`src/rtl/pps_if.sv`:
```
// Signal bundle between the PPS conditioner and its environment.
// The master drives the raw pulse and the slave returns the conditioned outputs.
interface pps_if #(
    parameter int CNT_W = 28
);
    logic             pps_in;
    logic             pps_tick;
    logic             pps_out;
    logic             locked;
    logic [CNT_W-1:0] period;
    logic [7:0]       err_cnt;

    modport master (
        output pps_in,
        input  pps_tick, pps_out, locked, period, err_cnt
    );

    modport slave (
        input  pps_in,
        output pps_tick, pps_out, locked, period, err_cnt
    );
endinterface

```
`src/rtl/pps_conditioner.sv`:
```
// Synchronises and validates a raw PPS input, then regenerates a clean tick and pulse.
// Define PPS_HOLDOVER_EN to free-run for up to HOLD_MAX synthesized seconds after losing lock.
module pps_conditioner #(
    parameter int CLK_HZ   = 125000000,
    parameter int TOL      = 1000,
    parameter int PULSE_W  = 1250,
    parameter int HOLD_MAX = 4,
    parameter int CNT_W    = 28
) (
    input  logic  CLK,
    input  logic  RST,
    pps_if.slave  bus
);
    localparam logic [CNT_W-1:0] LO_C = CNT_W'(CLK_HZ - TOL);
    localparam logic [CNT_W-1:0] HI_C = CNT_W'(CLK_HZ + TOL);
    localparam logic [CNT_W-1:0] TO_C = CNT_W'(CLK_HZ + TOL + 1);
    localparam logic [CNT_W-1:0] PW_C = CNT_W'(PULSE_W);
    localparam logic [CNT_W-1:0] ONE_C = CNT_W'(1);

    if (CNT_W < 2 || (64'(1) << CNT_W) <= 64'(CLK_HZ + TOL + 1) ||
        PULSE_W < 1 || PULSE_W > CLK_HZ - TOL - 1 || HOLD_MAX < 1) begin : g_bad_params
        $error("pps_conditioner: illegal parameter set");
    end

    typedef enum logic [1:0] {
        IDLE,
        ACQ,
`ifdef PPS_HOLDOVER_EN
        LOCKED,
        HOLDOVER
`else
        LOCKED
`endif
    } state_t;

    state_t           state_q, state_d;
    logic             s1_q, s2_q, s3_q;
    logic [CNT_W-1:0] cnt_q, cnt_d;
    logic [CNT_W-1:0] period_q, period_d;
    logic [CNT_W-1:0] pw_q, pw_d;
    logic [7:0]       err_q, err_d;
    logic             tick_q, tick_d;
    logic             out_q, out_d;
    logic             locked_q, locked_d;
    logic             edgeDet, valid, timeout, errInc;
`ifdef PPS_HOLDOVER_EN
    localparam int HW = $clog2(HOLD_MAX + 1);
    localparam logic [HW-1:0] HOLD_C = HW'(HOLD_MAX);
    logic [HW-1:0]    hold_q, hold_d;
`endif

    assign edgeDet = s2_q & ~s3_q;
    assign valid   = (cnt_q >= LO_C) && (cnt_q <= HI_C);
    assign timeout = (cnt_q == TO_C);

    always_comb begin
        state_d  = state_q;
        cnt_d    = (cnt_q == '1) ? cnt_q : cnt_q + ONE_C;
        period_d = period_q;
        err_d    = err_q;
        tick_d   = 1'b0;
        errInc   = 1'b0;
`ifdef PPS_HOLDOVER_EN
        hold_d   = hold_q;
`endif
        case (state_q)
            IDLE: begin
                if (edgeDet) begin
                    state_d = ACQ;
                    cnt_d   = ONE_C;
                end
            end
            ACQ: begin
                if (edgeDet) begin
                    cnt_d = ONE_C;
                    if (valid) begin
                        state_d  = LOCKED;
                        period_d = cnt_q;
                        tick_d   = 1'b1;
                    end else begin
                        errInc = 1'b1;
                    end
                end else if (timeout) begin
                    state_d = IDLE;
                end
            end
            LOCKED: begin
                // A timeout swallows an edge landing in the same cycle.
                if (timeout) begin
                    errInc = 1'b1;
`ifdef PPS_HOLDOVER_EN
                    state_d = HOLDOVER;
                    tick_d  = 1'b1;
                    hold_d  = HW'(1);
                    cnt_d   = ONE_C;
`else
                    state_d = IDLE;
`endif
                end else if (edgeDet) begin
                    if (valid) begin
                        tick_d   = 1'b1;
                        period_d = cnt_q;
                        cnt_d    = ONE_C;
                    end else if (cnt_q < LO_C) begin
                        errInc = 1'b1;
                    end
                end
            end
`ifdef PPS_HOLDOVER_EN
            HOLDOVER: begin
                if (edgeDet) begin
                    state_d = ACQ;
                    cnt_d   = ONE_C;
                end else if (cnt_q == period_q) begin
                    if (hold_q < HOLD_C) begin
                        tick_d = 1'b1;
                        hold_d = hold_q + HW'(1);
                        cnt_d  = ONE_C;
                    end else begin
                        state_d = IDLE;
                    end
                end
            end
`endif
            default: state_d = IDLE;
        endcase

        if (errInc && err_q != 8'hFF) begin
            err_d = err_q + 8'd1;
        end

        // pw_q holds the cycles left in the pulse including the current one.
        if (tick_d) begin
            pw_d = PW_C;
        end else if (pw_q != '0) begin
            pw_d = pw_q - ONE_C;
        end else begin
            pw_d = pw_q;
        end
        out_d    = tick_d | (pw_q > ONE_C);
        locked_d = (state_d == LOCKED);
    end

    always_ff @(posedge CLK or posedge RST) begin
        if (RST) begin
            state_q  <= IDLE;
            s1_q     <= 1'b0;
            s2_q     <= 1'b0;
            s3_q     <= 1'b0;
            cnt_q    <= '0;
            period_q <= '0;
            pw_q     <= '0;
            err_q    <= '0;
            tick_q   <= 1'b0;
            out_q    <= 1'b0;
            locked_q <= 1'b0;
`ifdef PPS_HOLDOVER_EN
            hold_q   <= '0;
`endif
        end else begin
            state_q  <= state_d;
            s1_q     <= bus.pps_in;
            s2_q     <= s1_q;
            s3_q     <= s2_q;
            cnt_q    <= cnt_d;
            period_q <= period_d;
            pw_q     <= pw_d;
            err_q    <= err_d;
            tick_q   <= tick_d;
            out_q    <= out_d;
            locked_q <= locked_d;
`ifdef PPS_HOLDOVER_EN
            hold_q   <= hold_d;
`endif
        end
    end

    assign bus.pps_tick = tick_q;
    assign bus.pps_out  = out_q;
    assign bus.locked   = locked_q;
    assign bus.period   = period_q;
    assign bus.err_cnt  = err_q;
endmodule
```
`src/flat_wrapper.sv`:
```
// flat-port wrapper written by rule: the top's interface ports become plain ports
module pps_conditioner_flat 
#(
    parameter int CLK_HZ   = 125000000,
    parameter int TOL      = 1000,
    parameter int PULSE_W  = 1250,
    parameter int HOLD_MAX = 4,
    parameter int CNT_W    = 28
)
  (CLK, RST, bus_pps_in, bus_pps_tick, bus_pps_out, bus_locked, bus_period, bus_err_cnt);
  pps_if #(.CNT_W(CNT_W)) bus_i ();
  input  logic CLK;
  input  logic RST;
  input wire logic [$bits(bus_i.pps_in)-1:0] bus_pps_in;
  output wire logic [$bits(bus_i.pps_tick)-1:0] bus_pps_tick;
  output wire logic [$bits(bus_i.pps_out)-1:0] bus_pps_out;
  output wire logic [$bits(bus_i.locked)-1:0] bus_locked;
  output wire logic [$bits(bus_i.period)-1:0] bus_period;
  output wire logic [$bits(bus_i.err_cnt)-1:0] bus_err_cnt;
  assign bus_i.pps_in = bus_pps_in;
  assign bus_pps_tick = bus_i.pps_tick;
  assign bus_pps_out = bus_i.pps_out;
  assign bus_locked = bus_i.locked;
  assign bus_period = bus_i.period;
  assign bus_err_cnt = bus_i.err_cnt;
  pps_conditioner #(.CLK_HZ(CLK_HZ), .TOL(TOL), .PULSE_W(PULSE_W), .HOLD_MAX(HOLD_MAX), .CNT_W(CNT_W)) u_core (.CLK(CLK), .RST(RST), .bus(bus_i));
endmodule
```
`config.mk`:
```
export PLATFORM = asap7
export DESIGN_NAME = pps_conditioner_flat
export DESIGN_NICKNAME = d
export VERILOG_FILES = /design/src/rtl/pps_if.sv /design/src/rtl/pps_conditioner.sv /design/src/flat_wrapper.sv
export SDC_FILE = /design/constraint.sdc
export NUM_CORES = 1
export LEC_CHECK = 0
export ABC_AREA = 1
export BUFFER_PORTS_ARGS = -buffer_cell BUFx4_ASAP7_75t_R
export CAP_MARGIN = 20
export CORE_MARGIN = 0.5
export CORE_UTILIZATION = 50
export CORNER = BC
export DETAILED_ROUTE_END_ITERATION = 7
export PLACE_DENSITY_LB_ADDON = 0.15
export SETUP_SLACK_MARGIN = 20.0
export SYNTH_ARGS = -nofsm -noshare
export SYNTH_HDL_FRONTEND = slang
export SYNTH_SLANG_ARGS = --single-unit
```
`constraint.sdc`:
```
# times in ps, capacitances in fF
create_clock -name CLK -period 750 [get_ports CLK]
set_input_delay 0 -clock CLK [delete_from_list [all_inputs] [get_ports CLK]]
set_output_delay 0 -clock CLK [all_outputs]
set_load 1 [all_outputs]
```
==> flow_metrics.py, run 1 <==
metrics = {
    "pwr": {
        "power.leakage_nw": 51.6,
        "p_seq_frac": 0.435,
        "clockPowerShare": 0.363,
        "power_switching_mw": 0.123,
        "p_per_area_nw_per_um2": 3110,
        "p_comb_frac": 0.202,
        "irDropWorstVdd_v": 0.00135,
        "p_sw_frac": 0.388,
        "internal_power_mw": 0.193,
    },
    "worst_setup_path": {
        "critPathMaxFanout": 29,
        "critical_path.slowest_cell": "AOI211x1",
        "critPathArrivalTime_ps": 397,
        "r2r_end": "u_core.pw_q[17]$_DFFE_PP0P_",
        "worstPathCellList": "INVx2, NAND2x1, NOR2x1, AND4x1, NAND2x2, NAND2x2, AOI211x1, BUFx3, AOI21x1",
        "r2r-start": "u_core.cnt_q[5]$_DFF_PP0_",
        "critPathMaxStageDelay_ps": 73,
        "worstPathRequired_ps": 787,
        "start_kind": "flip-flop",
        "r2r_setup_slack_ps": 390,
        "worstSetupPathType": "reg2reg",
        "endpoint_kind": "flip-flop",
        "path_common_cell": "NAND2x2",
        "worst_r2r_path_depth": 9,
    },
    "place": {
        "portBuffers": 41,
        "dp_hpwl_um": 1050,
        "routabilityCongestion": 0.564,
        "dp.cells": 865,
    },
    "logic_synthesis": {
        "ys_seq_area_frac": 0.417,
        "synth_cell_type_count": 32,
        "synth_cells": 641,
        "ys.flop_type": "DFFASRHQNx1",
        "yosysWarningCount": 1,
        "syn_area_sq_um": 89.9,
        "avgSynthCellArea_sq_um": 0.140,
        "synthArstFlopShare": 1.00,
        "ys_ff_latch": 99,
    },
    "timing": {
        "layout_min_cycle_time_ps": 360,
        "fin_skew_ps": 3.75,
        "hold_viol": 0,
        "max_slew.worst_pin.slew_ps": 194,
        "slew_violations": 0,
        "rsz0062_at_grt": "no",
        "finalCritPeriodShare": 0.480,
        "slew_headroom": 0.394,
        "max_freq_mhz": 2780,
        "setup_tns_ps": 0,
        "setup_viol": 0,
    },
    "clock_tree": {
        "postCtsResizedCells": 0,
        "clock_latency_ps": 51,
        "numCtsBuffers": 9,
        "cts_root_buffer": "BUFx4",
        "cts_sinks": 99,
        "cts_tree": "done",
        "cts.htree.levels": 3,
        "clk_pin_slew_ps": 24,
        "clockBufferDepth": 2,
    },
    "finish": {
        "mostFrequentLayoutCells": "NAND2x1, INVx1, DFFASRHQNx1, TIEHIx1, NOR2x1",
        "fillCellCount": 951,
        "layout.area.seq_sq_um": 37.5,
        "layout_commonest_cell": "NAND2x1",
        "antenna_cells": 0,
        "fin_nets": 788,
        "syn_to_final_growth_pct": 13.0,
        "final_cells": 888,
        "multi_input_area_sq_um": 44.5,
        "layout-drive-gt1-share": 0.210,
        "fin_util": 0.576,
    },
    "drt": {
        "drtIter0Drc": 103,
        "drc": 0,
        "ant_nets": 0,
        "routed_wl_um": 1400,
        "viasPerCell": 6.13,
        "vias": 5440,
        "wl_per_cell_um": 1.58,
        "first_pass_iters": 3,
    },
    "floorplan": {
        "initial_core_util": 0.510,
        "die_h_um": 14.4,
        "dieWidth_um": 14.4,
        "ios": 42,
        "core_area_sq_um": 176,
        "die-area_sq_um": 208,
        "num_rows": 49,
    },
    "grt": {
        "grt_pass1_vias": 5256,
        "grt_max_degree": 63,
        "grt_pass1_wl_um": 2400,
        "grt-ovfl-total": 0,
        "track_usage": 0.0877,
    },
    "hold_path": {
        "hp-class": "in2async",
    },
    "flow_run": {
        "maxCapViolCount": 0,
    },
    "outcome": {
        "status": "finished clean",
    },
}
[synth_stat cells, drive strengths merged, types with 2 or more instances]
cell type / n / share of area
OA21: 2 / 0.0023
XOR2: 18 / 0.032
NOR2: 85 / 0.092
NAND3: 16 / 0.030
AND3: 17 / 0.017
INV: 111 / 0.056
OR2: 4 / 0.0039
DFFASRHQN: 99 / 0.42
BUF: 17 / 0.031
AND4: 12 / 0.014
AND2: 19 / 0.019
NAND2: 135 / 0.15
AOI21: 40 / 0.052
OAI21: 21 / 0.027
AO21: 23 / 0.022
XNOR2: 5 / 0.0089
NOR3: 11 / 0.020
[state kept, by name (all words and copies together) (netlist names)]
| name | flops |
|---|---|
| u_core.bus.period | 28 |
| u_core.cnt_q | 28 |
| u_core.pw_q | 28 |
| u_core.bus.err_cnt | 8 |
| u_core.bus.locked | 1 |
| u_core.bus.pps_out | 1 |
| u_core.bus.pps_tick | 1 |
| u_core.s1_q | 1 |
| u_core.s2_q | 1 |
| u_core.s3_q | 1 |
| u_core.state_q | 1 |
[kinds of logic (layout without fill, tap and decap cells)]
kind of cell	Yosys count	after routing	synth area share
other cells	1	99	0.000486
compound gates	89	89	0.109
simple gates	301	301	0.345
xor+xnor	23	23	0.0410
flops	99	99	0.417
buf+inv	128	179	0.0871
[worst max-delay path by stage]
| stage | slack, ps | endpoint | startpoint |
|---|---|---|---|
| 6_report | 390 | u_core.pw_q[17]$_DFFE_PP0P_ | u_core.cnt_q[5]$_DFF_PP0_ |
| 5_1_grt | 387 | u_core.pw_q[19]$_DFFE_PP0P_ | u_core.cnt_q[3]$_DFF_PP0_ |
| 4_1_cts | 400 | u_core.pw_q[19]$_DFFE_PP0P_ | u_core.cnt_q[5]$_DFF_PP0_ |
| 3_5_place_dp | 404 | u_core.pw_q[19]$_DFFE_PP0P_ | u_core.cnt_q[5]$_DFF_PP0_ |
| 3_3_place_gp | 408 | u_core.pw_q[2]$_DFFE_PP0P_ | u_core.cnt_q[11]$_DFF_PP0_ |
| 2_1_floorplan | 506 | u_core.bus.period[0]$_DFFE_PP0P_ | u_core.cnt_q[10]$_DFF_PP0_ |
[power by group through the flow]
| stage | clock, mW | sequential [mW] | combinational, mW |
|---|---|---|---|
| 5_1_grt | 0.122 | 0.138 | 0.0671 |
| 2_1_floorplan | 0 | 0.138 | 0.0563 |
| 6_report | 0.115 | 0.137 | 0.0638 |
| 4_1_cts | 0.116 | 0.137 | 0.0640 |
| 3_5_place_dp | 0 | 0.141 | 0.0630 |
| 3_3_place_gp | 0 | 0.141 | 0.0626 |
[worst max-delay path: cells and delay by family (launching register included)]
| family | cells | cell delay (ps) |
|---|---|---|
| AOI/OAI and AO/OA | 2 | 95 |
| and+or+nand+nor | 5 | 84 |
| buffers and inverters | 2 | 74 |
| DFF | 1 | 67 |
[repair_timing]
action	CTS	global route
setup buffers	0	0
endpoints found under the hold margin	38	0
hold buffers	7	0
[area by class of cell]
type / instances / share of cell area
clock buffer: 9 / 0.00904
clock inverter: 7 / 0.0113
inverter: 111 / 0.0497
multi-input combinational: 413 / 0.438
sequential: 99 / 0.369
tap: 98 / 0.0281
tie: 99 / 0.0426
timing repair buffer: 52 / 0.0514
[routing by layer]
metal  vias to the layer above  wire length (um)  track usage
M7                           -                 0            0
M3                         195               733        0.178
M1                        2150                 -            -
M5                           0                33       0.0266
M6                           0                 0            0
M4                          40                78       0.0169
M2                        3055               558        0.207
[stage by stage]
step	setup WS [ps]	hold WS, ps	area [sq um]	total power, mW
after CTS	400	3.24	102	0.317
after global routing	387	3.55	102	0.327
final	390	3.91	102	0.316
after detailed placement	404	6.27	99.0	0.204
after floorplan	506	-9.97	94.2	0.194
after global placement	408	6.44	98.7	0.204
(Power assumes the default switching activity.)
==> run 2, diff against run 1 <==
==> constraint.sdc (replaced) <==
# times in ps, capacitances in fF
create_clock -name CLK -period 297 [get_ports CLK]
set_input_delay 0 -clock CLK [delete_from_list [all_inputs] [get_ports CLK]]
set_output_delay 0 -clock CLK [all_outputs]
set_load 1 [all_outputs]
==> run 2 against run 1 <==
  * Largest cell class unchanged
  * Fmax rose by 34%
  * Critical endpoint is now u_core.pw_q[2]$_DFFE_PP0P_
  * Cell area up 1.8%
  * Non-clock buffer count rose by 15
  * Global-route usage down 0.087 points
  * Final cell count increased by 1.7%
  * First-iteration DRC count decreased by 2.9%
  * Via count barely moved
  * Routed wire length decreased by 1.0%
  * Highest routed layer unchanged
==> flow_metrics.py, run 2 (synthesis results as in run 1) <==
metrics = {
    "hold_path": {
        "hp-class": "in2async",
    },
    "timing": {
        "slew_headroom": 0.501,
        "setup_tns_ps": 0,
        "max_slew.worst_pin.slew_ps": 160,
        "slew_violations": 0,
        "setup_viol": 0,
        "fin_skew_ps": 4.31,
        "setup_ws_ps": 27.8,
        "max_freq_mhz": 3710,
        "finalCritPeriodShare": 0.906,
        "hold_viol": 0,
        "rsz0062_at_grt": "no",
        "layout_min_cycle_time_ps": 269,
    },
    "worst_setup_path": {
        "worstPathRequired_ps": 333,
        "worstSetupPathType": "reg2reg",
        "critPathArrivalTime_ps": 305,
        "endpoint_kind": "flip-flop",
        "critPathMaxFanout": 41,
        "start_kind": "flip-flop",
    },
    "pwr": {
        "irDropWorstVdd_v": 0.00363,
        "power.leakage_nw": 54.3,
        "p_per_area_nw_per_um2": 7850,
    },
    "flow_run": {
        "maxCapViolCount": 0,
    },
    "clock_tree": {
        "numCtsBuffers": 9,
        "clock_latency_ps": 51,
        "cts_tree": "done",
        "cts.htree.levels": 3,
        "cts_sinks": 99,
        "clk_pin_slew_ps": 23,
        "clockBufferDepth": 2,
        "cts_root_buffer": "BUFx4",
    },
    "drt": {
        "viasPerCell": 6.02,
        "drtIter0Drc": 100,
        "drc": 0,
        "routed_wl_um": 1390,
        "first_pass_iters": 2,
        "ant_nets": 0,
        "wl_per_cell_um": 1.54,
        "vias": 5438,
    },
    "floorplan": {
        "core_area_sq_um": 176,
        "die-area_sq_um": 208,
        "ios": 42,
        "die_h_um": 14.4,
        "dieWidth_um": 14.4,
        "num_rows": 49,
        "initial_core_util": 0.510,
    },
    "place": {
        "routabilityCongestion": 0.568,
        "pre_cts_slack_ps": 27.7,
        "portBuffers": 41,
        "dp_hpwl_um": 1060,
    },
    "outcome": {
        "status": "finished clean",
    },
    "grt": {
        "grt_max_degree": 45,
        "grt_pass1_wl_um": 2370,
        "grt_pass1_vias": 5214,
        "grt-ovfl-total": 0,
        "track_usage": 0.0868,
    },
    "finish": {
        "layout.area.seq_sq_um": 37.5,
        "syn_to_final_growth_pct": 15.0,
        "fin_util": 0.586,
        "mostFrequentLayoutCells": "NAND2x1, INVx1, DFFASRHQNx1, TIEHIx1, NOR2x1",
        "antenna_cells": 0,
        "layout_commonest_cell": "NAND2x1",
        "fillCellCount": 943,
        "fin_nets": 803,
        "layout-drive-gt1-share": 0.225,
        "multi_input_area_sq_um": 44.5,
    },
}
==> run 2: metrics by stage <==
step / cell area [sq um] / cells / hold WS (ps) / total power [mW]
after global routing: 103 / 903 / 6.34 / 0.842
final: 103 / 903 / 4.89 / 0.811
after CTS: 102 / 893 / 7.73 / 0.818
after floorplan: 94.2 / 739 / -9.97 / 0.491
after detailed placement: 99.6 / 870 / 6.27 / 0.519
after global placement: 99.6 / 870 / 6.29 / 0.517
==> run 2: worst max-delay path: stages, from the launching register on <==
cell,delay (ps)
DFFASRHQNx1,66
INVx1,28
AND3x1,22
AND4x1,26
NAND2x2,15
NAND2x2,15
AOI211x1,15
BUFx8,36
AOI21x1,16
==> run 2: layer usage <==
metal / GRT usage / routed length [um] / up-vias
M1: - / - / 2180
M2: 0.203 / 558 / 3029
M3: 0.176 / 720 / 189
M4: 0.0178 / 73 / 40
M5: 0.0288 / 37 / 0
M6: 0 / 0 / 0
M7: 0 / 0 / -
==> run 2: path summary, 6_finish.rpt <==
path,from,endpoint,slack (ps),depth (start not counted)
max in group asynchronous,RST,u_core.bus.err_cnt[7]$_DFFE_PP0P_,213,5
max reg2reg,u_core.cnt_q[3]$_DFF_PP0_,u_core.pw_q[2]$_DFFE_PP0P_,28,8
min reg2reg,u_core.s1_q$_DFF_PP0_,u_core.s2_q$_DFF_PP0_,33,1
max,u_core.cnt_q[3]$_DFF_PP0_,u_core.pw_q[2]$_DFFE_PP0P_,28,8
min in group CLK,bus_pps_in,u_core.s1_q$_DFF_PP0_,10,6
min,RST,u_core.pw_q[8]$_DFFE_PP0P_,5,4
==> run 2: what timing repair did <==
action                     CTS  global route
hold endpoints to repair    43             0
setup endpoints to repair    0            27
setup buffers                0            10
hold buffers                 7             0
gates resized for setup      0             1
==> run 2: where the power goes <==
part	total, mW	switching [mW]	internal [mW]
combinational	0.164	0.0896	0.0745
sequential	0.346	0.0242	0.322
clock	0.301	0.193	0.107
total	0.811	0.307	0.504
==> run 2: layout make-up <==
class,instances,area share
Clock buffer,10,0.0106
Clock inverter,6,0.0106
Inverter,111,0.0488
Multi-Input combinational cell,413,0.431
Sequential cell,99,0.363
Tap cell,98,0.0276
Tie cell,99,0.0419
Timing Repair Buffer,67,0.0668
==> run 3, diff against run 2 <==
--- a/config.mk
+++ b/config.mk
@@ -8,12 +8,15 @@
 export ABC_AREA = 1
 export BUFFER_PORTS_ARGS = -buffer_cell BUFx4_ASAP7_75t_R
 export CAP_MARGIN = 20
+export CELL_PAD_IN_SITES_DETAIL_PLACEMENT = 0
+export CELL_PAD_IN_SITES_GLOBAL_PLACEMENT = 1
 export CORE_MARGIN = 0.5
-export CORE_UTILIZATION = 50
+export CORE_UTILIZATION = 45
 export CORNER = BC
 export DETAILED_ROUTE_END_ITERATION = 7
 export PLACE_DENSITY_LB_ADDON = 0.15
 export SETUP_SLACK_MARGIN = 20.0
+export SLEW_MARGIN = 20
 export SYNTH_ARGS = -nofsm -noshare
 export SYNTH_HDL_FRONTEND = slang
 export SYNTH_SLANG_ARGS = --single-unit
==> run 3 against run 2 <==
  * Die area up 10%
  * First-iteration DRC count shrank 45%
  * Cell area increased by 0.37%
  * Sequential share of layout area fell by 0.13 points
  * Count of clock-buffer cells in the layout is 1 higher
==> flow_metrics.py, run 3 (synthesis results as in run 1) <==
metrics = {
    "outcome": {
        "status": "finished clean",
    },
    "hold_path": {
        "hp-class": "in2async",
    },
    "floorplan": {
        "initial_core_util": 0.454,
        "dieWidth_um": 15.1,
        "num_rows": 52,
        "die_h_um": 15.1,
        "die-area_sq_um": 229,
        "ios": 42,
        "core_area_sq_um": 198,
    },
    "clock_tree": {
        "numCtsBuffers": 9,
        "cts_tree": "done",
        "clock_latency_ps": 51,
        "clk_pin_slew_ps": 25,
        "cts.htree.levels": 3,
        "cts_root_buffer": "BUFx4",
        "cts_sinks": 99,
        "clockBufferDepth": 2,
        "postCtsResizedCells": 0,
    },
    "finish": {
        "multi_input_area_sq_um": 44.5,
        "fillCellCount": 1043,
        "syn_to_final_growth_pct": 15.4,
        "layout_commonest_cell": "NAND2x1",
        "antenna_cells": 0,
        "layout-drive-gt1-share": 0.228,
        "layout.area.seq_sq_um": 37.5,
        "mostFrequentLayoutCells": "NAND2x1, INVx1, DFFASRHQNx1, TIEHIx1, NOR2x1",
        "final_cells": 912,
        "fin_nets": 806,
    },
    "timing": {
        "setup_tns_ps": 0,
        "fin_skew_ps": 5.01,
        "hold_viol": 0,
        "slew_violations": 0,
        "finalCritPeriodShare": 0.898,
        "setup_viol": 0,
        "rsz0062_at_grt": "no",
        "max_freq_mhz": 3750,
        "max_slew.worst_pin.slew_ps": 160,
        "slew_headroom": 0.501,
        "layout_min_cycle_time_ps": 267,
    },
    "drt": {
        "vias": 5464,
        "viasPerCell": 5.99,
        "wl_per_cell_um": 1.56,
        "ant_nets": 0,
        "drtIter0Drc": 55,
        "first_pass_iters": 2,
        "drc": 0,
        "routed_wl_um": 1420,
    },
    "pwr": {
        "p_per_area_nw_per_um2": 7950,
        "irDropWorstVdd_v": 0.00308,
        "power.leakage_nw": 54.8,
    },
    "place": {
        "dp_hpwl_um": 1090,
        "dp.cells": 877,
        "portBuffers": 41,
        "routabilityCongestion": 0.534,
    },
    "grt": {
        "track_usage": 0.0805,
        "grt-ovfl-total": 0,
        "grt_max_degree": 48,
        "grt_pass1_vias": 5231,
        "grt_pass1_wl_um": 2400,
    },
    "worst_setup_path": {
        "critPathArrivalTime_ps": 303,
        "worstSetupPathType": "reg2reg",
        "r2r_setup_slack_ps": 30,
        "worst_r2r_path_depth": 10,
        "critPathLaunch": "u_core.cnt_q[4]$_DFF_PP0_",
        "endpoint_kind": "flip-flop",
        "worstPathRequired_ps": 334,
        "critPathMaxFanout": 16,
        "r2r-start": "u_core.cnt_q[4]$_DFF_PP0_",
        "r2r_end": "u_core.cnt_q[23]$_DFF_PP0_",
        "start_kind": "flip-flop",
    },
    "flow_run": {
        "maxCapViolCount": 0,
    },
}
==> run 3: cell types whose count changed in the layout (fill, tap and decap cells not counted) <==
| cell | change |
|---|---|
| BUFx3 | +3 |
| BUFx8 | -2 |
| INVx5 | -2 |
| BUFx12 | +1 |
| BUFx2 | +1 |
| BUFx6f | +1 |
| CKINVDCx5p33 | +1 |
| CKINVDCx6p67 | -1 |
| INVx3 | +1 |
==> run 3: layout make-up <==
| cell class | count | area share |
|---|---|---|
| Multi-Input combinational cell | 413 | 0.429 |
| Clock buffer | 11 | 0.0118 |
| Tap cell | 104 | 0.0292 |
| Inverter | 111 | 0.0486 |
| Sequential cell | 99 | 0.362 |
| Clock inverter | 5 | 0.00899 |
| Tie cell | 99 | 0.0417 |
| Timing Repair Buffer | 70 | 0.0688 |
==> run 3: repair_timing <==
action / 4_1_cts / 5_1_grt
hold endpoints to repair: 45 / 0
cloned: 0 / 0
setup buffers: 1 / 11
setup endpoints to repair: 1 / 18
hold buffers: 7 / 0
==> run 3: worst max-delay path by stage <==
| stage | endpoint | slack, ps | cells past startpoint |
|---|---|---|---|
| 4_1_cts | u_core.cnt_q[23]$_DFF_PP0_ | 25 | 10 |
| 5_1_grt | u_core.pw_q[20]$_DFFE_PP0P_ | 20 | 10 |
| 2_1_floorplan | u_core.bus.period[0]$_DFFE_PP0P_ | 53 | 11 |
| 3_5_place_dp | u_core.cnt_q[23]$_DFF_PP0_ | 24 | 10 |
| 6_report | u_core.cnt_q[23]$_DFF_PP0_ | 30 | 10 |
| 3_3_place_gp | u_core.cnt_q[23]$_DFF_PP0_ | 27 | 10 |
==> run 3: report_power, final <==
| part | total [mW] | leakage, nW | internal, mW | switching (mW) |
|---|---|---|---|---|
| Clock | 0.301 | 1.36 | 0.114 | 0.186 |
| Combinational | 0.183 | 43.4 | 0.0853 | 0.0979 |
| Sequential | 0.341 | 10.0 | 0.322 | 0.0192 |
==> run 3: per-layer routing <==
metal | track usage | routed length [um] | vias to the layer above | part of all wire
M7 | 0 | 0 | - | 0
M6 | 0 | 0 | 0 | 0
M5 | 0.0198 | 29 | 0 | 0.020
M4 | 0.0180 | 67 | 40 | 0.047
M3 | 0.160 | 726 | 174 | 0.51
M2 | 0.197 | 598 | 3064 | 0.42
M1 | - | - | 2186 | -
==> run 3: per-stage QoR <==
| step | worst slack [ps] | power [mW] | utilization | hold WS [ps] | cell area [sq um] |
|---|---|---|---|---|---|
| floorplan | 53.4 | 0.491 | - | -9.97 | 94.2 |
| finish | 30.3 | 0.825 | 0.524 | 10.4 | 104 |
| CTS | 24.8 | 0.821 | 0.518 | 8.98 | 103 |
| global placement | 27.3 | 0.520 | 0.504 | 6.57 | 99.8 |
| global route | 20.0 | 0.860 | 0.524 | 8.47 | 104 |
| detailed placement | 23.8 | 0.521 | 0.504 | 6.41 | 99.8 |
==> run 3: critical path, stage by stage, from the launching register on <==
cell and delay (ps):
DFFASRHQNx1 64, NOR2x1 17, NAND2x1 9, NOR2x1 11
AND3x1 34, NAND3x2 33, NAND2x1 31, INVx1 16
AOI21x1 12, NOR2x1 14, NOR2x2 8
